`src/rtl/matmult_param.sv`:
```
// Parametrised NxN integer matrix multiplier (C = A*B or C = A*B + C_prev) with one
// sequential MAC, 4-phase load/unload handshakes, optional saturation and sticky overflow.
module matmult_param #(
    parameter int N      = 4,
    parameter int DATA_W = 16,
    parameter int OUT_W  = 32,
    parameter int SIGNED = 1,
    parameter int SAT    = 1
) (
    input  logic              clk,
    input  logic              rst,
    input  logic [DATA_W-1:0] a,
    input  logic [DATA_W-1:0] b,
    input  logic              i_ready,
    input  logic              o_got,
    input  logic              acc_mode,
    output logic [OUT_W-1:0]  r,
    output logic              out_ready,
    output logic              gotit,
    output logic              rdy,
    output logic              busy,
    output logic              ovf
);
    localparam int ACC_W = 2*DATA_W + $clog2(N) + 1;
    localparam int NN    = N*N;
    localparam int EW    = $clog2(NN);
    localparam int IW    = $clog2(N+1);
    localparam logic [EW-1:0] E_LAST = EW'(NN-1);
    localparam logic [IW-1:0] K_STORE = IW'(N);
    localparam logic [IW-1:0] I_LAST = IW'(N-1);

    typedef enum logic [2:0] {LD_WAIT, LD_ACK, COMP, UL_SHOW, UL_ACK} state_t;

    state_t            state;
    logic [EW-1:0]     e;
    logic [IW-1:0]     ci, cj, ck;
    logic [ACC_W-1:0]  acc;
    logic              acc_lat;
    logic [DATA_W-1:0] a_m [NN];
    logic [DATA_W-1:0] b_m [NN];
    logic [OUT_W-1:0]  c_m [NN];

    logic [IW-1:0]     ckc;
    logic [EW-1:0]     a_idx, b_idx, c_idx, e_nxt;
    logic [ACC_W-1:0]  prod, init, hi_s, hi_u;
    logic              out_of_range;
    logic [OUT_W-1:0]  store_val, clip_val;

    function automatic logic [ACC_W-1:0] ext_d(input logic [DATA_W-1:0] v);
        logic [ACC_W-1:0] m;
        m = '1;
        m = m << DATA_W;
        ext_d = ACC_W'(v) | ((SIGNED != 0 && v[DATA_W-1]) ? m : '0);
    endfunction

    function automatic logic [ACC_W-1:0] ext_o(input logic [OUT_W-1:0] v);
        logic [ACC_W-1:0] m;
        m = '1;
        m = m << OUT_W;
        ext_o = ACC_W'(v) | ((SIGNED != 0 && v[OUT_W-1]) ? m : '0);
    endfunction

    always_comb begin
        // k is clamped in the store cycle so the operand reads stay in range
        ckc   = (ck == K_STORE) ? '0 : ck;
        a_idx = EW'(int'(ci) * N + int'(ckc));
        b_idx = EW'(int'(ckc) * N + int'(cj));
        c_idx = EW'(int'(ci) * N + int'(cj));
        e_nxt = e + 1'b1;
        prod  = ext_d(a_m[a_idx]) * ext_d(b_m[b_idx]);
        init  = acc_lat ? ext_o(c_m[c_idx]) : '0;
        hi_s  = $signed(acc) >>> (OUT_W-1);
        hi_u  = acc >> OUT_W;
        if (SIGNED != 0) begin
            out_of_range = !((hi_s == '0) || (hi_s == '1));
            clip_val     = acc[ACC_W-1] ? {1'b1, {(OUT_W-1){1'b0}}} : {1'b0, {(OUT_W-1){1'b1}}};
        end else begin
            out_of_range = (hi_u != '0);
            clip_val     = '1;
        end
        store_val = (SAT != 0 && out_of_range) ? clip_val : acc[OUT_W-1:0];
    end

    always_ff @(posedge clk) begin
        if (!rst) begin
            state     <= LD_WAIT;
            e         <= '0;
            rdy       <= 1'b1;
            gotit     <= 1'b0;
            out_ready <= 1'b0;
            busy      <= 1'b0;
            ovf       <= 1'b0;
            r         <= '0;
            acc_lat   <= 1'b0;
            acc       <= '0;
            ci        <= '0;
            cj        <= '0;
            ck        <= '0;
            for (int x = 0; x < NN; x++) c_m[x] <= '0;
        end else begin
            case (state)
                LD_WAIT: if (i_ready) begin
                    a_m[e] <= a;
                    b_m[e] <= b;
                    rdy    <= 1'b0;
                    gotit  <= 1'b1;
                    state  <= LD_ACK;
                    if (e == '0) begin
                        acc_lat <= acc_mode;
                        ovf     <= 1'b0;
                    end
                end
                LD_ACK: if (!i_ready) begin
                    gotit <= 1'b0;
                    if (e == E_LAST) begin
                        e     <= '0;
                        busy  <= 1'b1;
                        ci    <= '0;
                        cj    <= '0;
                        ck    <= '0;
                        state <= COMP;
                    end else begin
                        e     <= e_nxt;
                        rdy   <= 1'b1;
                        state <= LD_WAIT;
                    end
                end
                COMP: begin
                    if (ck != K_STORE) begin
                        // The first MAC cycle folds in the initial value, giving N+1 cycles per element
                        acc <= ((ck == '0) ? init : acc) + prod;
                        ck  <= ck + 1'b1;
                    end else begin
                        c_m[c_idx] <= store_val;
                        if (out_of_range) ovf <= 1'b1;
                        ck <= '0;
                        if (cj == I_LAST) begin
                            cj <= '0;
                            if (ci == I_LAST) begin
                                ci        <= '0;
                                busy      <= 1'b0;
                                e         <= '0;
                                r         <= c_m[0];
                                out_ready <= 1'b1;
                                state     <= UL_SHOW;
                            end else begin
                                ci <= ci + 1'b1;
                            end
                        end else begin
                            cj <= cj + 1'b1;
                        end
                    end
                end
                UL_SHOW: if (o_got) begin
                    out_ready <= 1'b0;
                    gotit     <= 1'b1;
                    state     <= UL_ACK;
                end
                UL_ACK: if (!o_got) begin
                    gotit <= 1'b0;
                    if (e == E_LAST) begin
                        e     <= '0;
                        rdy   <= 1'b1;
                        state <= LD_WAIT;
                    end else begin
                        e         <= e_nxt;
                        r         <= c_m[e_nxt];
                        out_ready <= 1'b1;
                        state     <= UL_SHOW;
                    end
                end
                default: state <= LD_WAIT;
            endcase
        end
    end
endmodule

```
`config.mk`:
```
export PLATFORM = ihp-sg13g2
export DESIGN_NAME = matmult_param
export DESIGN_NICKNAME = d
export VERILOG_FILES = /design/src/rtl/matmult_param.sv
export SDC_FILE = /design/constraint.sdc
export NUM_CORES = 2
export LEC_CHECK = 0
export ABC_CLOCK_PERIOD_IN_PS = 6250
export BUFFER_PORTS_ARGS = -buffer_cell sg13g2_buf_2
export CORE_UTILIZATION = 55
export CTS_BUF_LIST = sg13g2_buf_8
export DETAILED_ROUTE_END_ITERATION = 8
export HOLD_SLACK_MARGIN = 0.05
export PLACE_DENSITY_LB_ADDON = 0.25
export SYNTH_ARGS = -nofsm -noshare
export SYNTH_HDL_FRONTEND = slang
export SYNTH_SLANG_ARGS = --single-unit
export TNS_END_PERCENT = 5
```
`constraint.sdc`:
```
create_clock -name clk -period 6.25 [get_ports clk]
set_clock_uncertainty 0.2 [all_clocks]
set_input_delay 1.25 -clock clk [delete_from_list [all_inputs] [get_ports clk]]
set_output_delay 1.25 -clock clk [all_outputs]
set_load 0.01 [all_outputs]
```
# == Word-level counts from Yosys, hierarchy flattened ==
# Memory sizes are Yosys's and may differ from the RTL's.
# Index checks and enable logic that the tools add are counted.
# totals
reg_bits,89
ram_bits,1024
input_bits,37
out_inout_bits,37
elab_cells,158
mem_count,3
# classes
n_addsub,8
multipliers,1
n_eq_ne,23
muxes,81
bitwise,3
n_reduce_logical,26
# memory_table
memory,words,word_bits,read_ports,rd_clocked_by_memory_dff,write_ports,line_no,text
c_m,16,32,3,0,16,41,logic [OUT_W-1:0] c_m [NN];
a_m,16,16,1,0,1,39,logic [DATA_W-1:0] a_m [NN];
b_m,16,16,1,0,1,40,logic [DATA_W-1:0] b_m [NN];
# ops
operator,count
$mux W32,8
$mux W35,5
$or A16 B35 Y35,2
$pmux W32 S2,1
$mux W3,16
$add A35 B35 Y35,1
$eq A35 B35 Y1 const B,1
$logic_not A35 Y1,1
$mul A35 B35 Y35,1
$or A32 B35 Y35,1
$mux W1,32
$reduce_or A32 Y1,1
$mux W4,7
$ne A2 B2 Y1 const B,13
$reduce_and A6 Y1,4
$pmux W3 S2,3
$pmux W3 S5,1
$reduce_and A5 Y1,3
$reduce_and A7 Y1,2
$add A4 B3 Y4,3
$eq A3 B2 Y1 const B,4
$pmux W4 S3,1
$add A3 B1 Y3 const B,3
$reduce_bool A3 Y1,3
17 further kinds,25

# == Logic depth before layout (Yosys ltp) ==
# An unclocked memory read counts as a cell.
# depth
ltp_word,8
ltp_mapped,51
depth_no_buf,37

# == Worst setup path after synthesis ==
# Ideal clock, no wire load.
# synth_path
path_kind,flip-flop to flip-flop
from,reg cj[2]
to,reg acc[34]
setup_ns,0.125
arrival_ns,5.288
t_required_ns,5.925
path_slack_ns,0.637
path_stages_with_launch,49
path_buffers,12
path_cell_list,dfrbpq_1 > buf_16 > xnor2_1 > buf_8 > mux4_1 > mux2_1 > mux2_1 > buf_4 > nand2_1 > xor2_1 > xnor2_1 > xnor2_1 > xnor2_1 > buf_4 > xor2_1 > xor2_1 > buf_4 > xnor2_1 > [13 not listed] > buf_4 > nand3_1 > a221oi_1 > o21ai_1 > a21o_1 > a21oi_2 > o21ai_1 > a21oi_2 > o21ai_1 > a22oi_1 > buf_8 > a21o_2 > nand4_1 > a221oi_1 > buf_4 > nor2b_2 > a22oi_1 > a21oi_2
# synth_via
elab_chain_cells,7
elab_cells_between_ends,12
classes_between,add/sub: 3; mul: 1; mux: 4; bitwise: 2; memory: 2
# synth_lines
element,line_no,text
start: declaration,36,"logic [IW-1:0] ci, cj, ck;"
start signal: assignment,150,cj <= cj + 1'b1;
branches (longest 6 deep; another with $mul A35 B35 Y35),n/a,
$add A35 B35 Y35 *,131,acc <= ((ck == '0) ? init : acc) + prod;
end signal: assignment,131,
end: declaration,37,logic [ACC_W-1:0] acc;
# Mark *: on every way between the ends.
# A chain may end at the register's enable or synchronous reset.

# == Final worst setup path ==
# Same ends and word-level chain as after synthesis.

==> results.sh <==
export IMPL_grt_max_degree=17
export IMPL_relSlewSlack_pct=31.6
export IMPL_cts_sinks=1113
export IMPL_grt_pass1_vias=65900
export IMPL_cap_violations=0
export IMPL_port_buffers=73
export IMPL_multiInputGateArea_um2=76000
export IMPL_r2r_start="cj[2]"
export IMPL_tightest_slew_ns=1.72
export IMPL_timing_final_crit_period_ns=6.23
export IMPL_vias=66900
export IMPL_clock_fmax_mhz=160
export IMPL_synth_flop_cell="dfrbpq_1"
export IMPL_rr_endpoint="acc[34]"
export IMPL_cts_buffers=189
export IMPL_hpwl_um=253000
export IMPL_finalHoldViolations=0
export IMPL_cpPeakStageDelay_ns=0.24
export IMPL_postCtsHoldBufs=0
export IMPL_antenna_found_initial=0
export IMPL_grt_pass1_wl_um=480000
export IMPL_rsz0062_at_grt="true"
export IMPL_die_height_um=542
export IMPL_clock_tree_htree_level_count=5
export IMPL_insertion_delay_ns=0.50
export IMPL_coreArea_um2=255000
export IMPL_crit_top_cell="xnor2_1"
export IMPL_synth_area_per_cell_um2=16.7
export IMPL_wl_per_cell_um=30.4
export IMPL_die_area_um2=294000
export IMPL_min_path_type="register to register"
export IMPL_cp_start_kind="register"
export IMPL_r2r_worst_path_cells=44
export IMPL_arrival_ns=6.40
export IMPL_finalSetupViolations=0
export IMPL_nWellTaps=0
export IMPL_drive_gt1_share_pct=5.47
export IMPL_fin_util_pct=62.3
export IMPL_avgViaCountPerCell=6.39
export IMPL_clockBufferDepth=4
export IMPL_areaGrowthSynthToFinish_pct=12.3
export IMPL_antenna_cells=0
export IMPL_crit_fanout=8
export IMPL_die_x_um=542
export IMPL_fillers=12900
export IMPL_clk_pin_slew_ns=0.04
export IMPL_cts_root_buf="buf_8"
export IMPL_drv_fanout=1
export IMPL_num_io_pins=74
export IMPL_start_util_pct=55.5
export IMPL_yosysSeqAreaShare_pct=38.6
export IMPL_syn_area_um2=141000
export IMPL_rows=133
export IMPL_startpoint="cj[2]"
export IMPL_final_cell_mix="buf_1, tiehi, dfrbpq_1, o21ai_1, xnor2_1"
export IMPL_first_pass_iters=5
export IMPL_synth_distinct_cells=41
export IMPL_cts_tree="built"
export IMPL_status="finished, violations left"
export IMPL_post_route_period_util_pct=99.7
export IMPL_slew_viol_final=0
export IMPL_overflow=0
export IMPL_mostFrequentLayoutCell="buf_1"
export IMPL_synthTopCellsByArea="dfrbpq_1, mux4_1, mux2_1"
export IMPL_seq_area_um2=54500
export IMPL_ff2ff_setup_slack_ns=0.02
export IMPL_grt_util_all_layers_pct=13.6
export IMPL_cp_end_kind="register"
export IMPL_violations="fanout limit"
export IMPL_globalplace_congestion=0.504
export IMPL_yosysTopAreaCell="dfrbpq_1"
export IMPL_cp_required_ns=6.42
export IMPL_worstSetupPathType="register to register"
export IMPL_antenna_left=0
export IMPL_synth_top_area_share_pct=38.6
export IMPL_syn_inst=8473
export IMPL_slowest_stage="dfrbpq_1"
export IMPL_nNetsFinal=10500
export IMPL_finalWirelength_um=319000
export IMPL_setup_worst_path_end="acc[34]"
export IMPL_ys_ff_latch=1113
export IMPL_drtIter0Drc=4493
export IMPL_route_detailed_drc=0
export IMPL_yosys_warnings=1
==> cells in the mapped netlist (all sizes together) (11+ instances only) <==
cell	n
dfrbpq	1113
buf	1052
o21ai	1028
nand2	703
xnor2	698
mux2	612
nand3	572
nor2	548
a21oi	515
mux4	384
xor2	206
inv	204
a22oi	163
nand2b	141
and2	112
nor2b	100
a21o	83
nor3	75
or2	51
a221oi	45
nand4	22
or3	12
nor4	11
==> flip-flops by register name (all words and copies together), names as in the netlist <==
| name | cells |
|---|---|
| a_m | 256 |
| acc | 35 |
| acc_lat | 1 |
| b_m | 256 |
| busy | 1 |
| c_m | 512 |
| ci | 3 |
| cj | 3 |
| ck | 3 |
| e | 4 |
| gotit | 1 |
| out_ready | 1 |
| ovf | 1 |
| r | 32 |
| rdy | 1 |
| state | 3 |
==> how the worst min path moves through the flow <==
stage / from / to / slack, ns / cells past startpoint
after global routing: c_m[12][17] / c_m[12][17] / 0.11 / 2
after CTS: r[17] / r[17] / 0.1 / 2
after floorplan: ci[2] / ci[2] / 0.07 / 1
after global placement: c_m[10][10] / c_m[10][10] / 0.09 / 2
after detailed placement: r[17] / r[17] / 0.09 / 2
final: r[17] / r[17] / 0.1 / 2
==> what timing repair did <==
action                     CTS  global route
pin swaps                   16            82
gates resized for setup     10            65
setup buffers               52            52
setup endpoints to repair    5            10
==> final cells by class <==
cell class | instances | share of cell area, %
multi-input combinational | 6103 | 47.9
sequential | 1113 | 34.4
timing repair buffer | 1744 | 8.96
tie | 1113 | 5.09
clock buffer | 202 | 3.00
inverter | 204 | 0.713
clock inverter | 1 | 0.00686
==> through the flow <==
stage          cells  area (µm²)  setup slack [ns]  hold slack (ns)  TNS (ns)
6_report       10500      159000            0.0188           0.0954         0
3_3_place_gp   10200      153000            -0.120           0.0860    -0.281
4_1_cts        10400      158000            0.0138           0.0981         0
3_5_place_dp   10200      153000            -0.177           0.0883    -0.594
2_1_floorplan   9585      149000             0.637           0.0677         0
5_1_grt        10500      159000            -0.451            0.114     -2.36
==> worst max-delay path: cells and delay by family, from the launching register on <==
kind / cells / cell delay [ns]
AOI/OAI and AO/OA: 15 / 1.60
buffers and inverters: 8 / 1.06
DFF: 1 / 0.24
xor gates and xnor gates: 12 / 1.83
and+or+nand+nor: 6 / 0.76
muxes: 3 / 0.44
==> logic make-up (layout without fill, tap and decap cells) <==
kind of cell              count (synthesis)  count (layout)  share of synthesized area [%]
and+or+nand+nor                        2369            2369                           13.8
AOI/OAI and AO/OA                      1834            1834                           12.4
buffers and inverters                  1256            2151                           7.70
DFF                                    1113            1113                           38.6
muxes                                   996             996                           18.2
xor gates and xnor gates                904             904                           9.29
other                                     1            1113                        0.00514
==> routing by layer <==
| layer | global-route usage [%] | wire length (µm) |
|---|---|---|
| Metal5 | 0.0402 | 752 |
| Metal2 | 32.8 | 160000 |
| Metal4 | 0.558 | 16800 |
| Metal3 | 22.1 | 141000 |
Power is not shown: default switching activity piles up to over one toggle a cycle in this logic, so the estimate is an artifact.
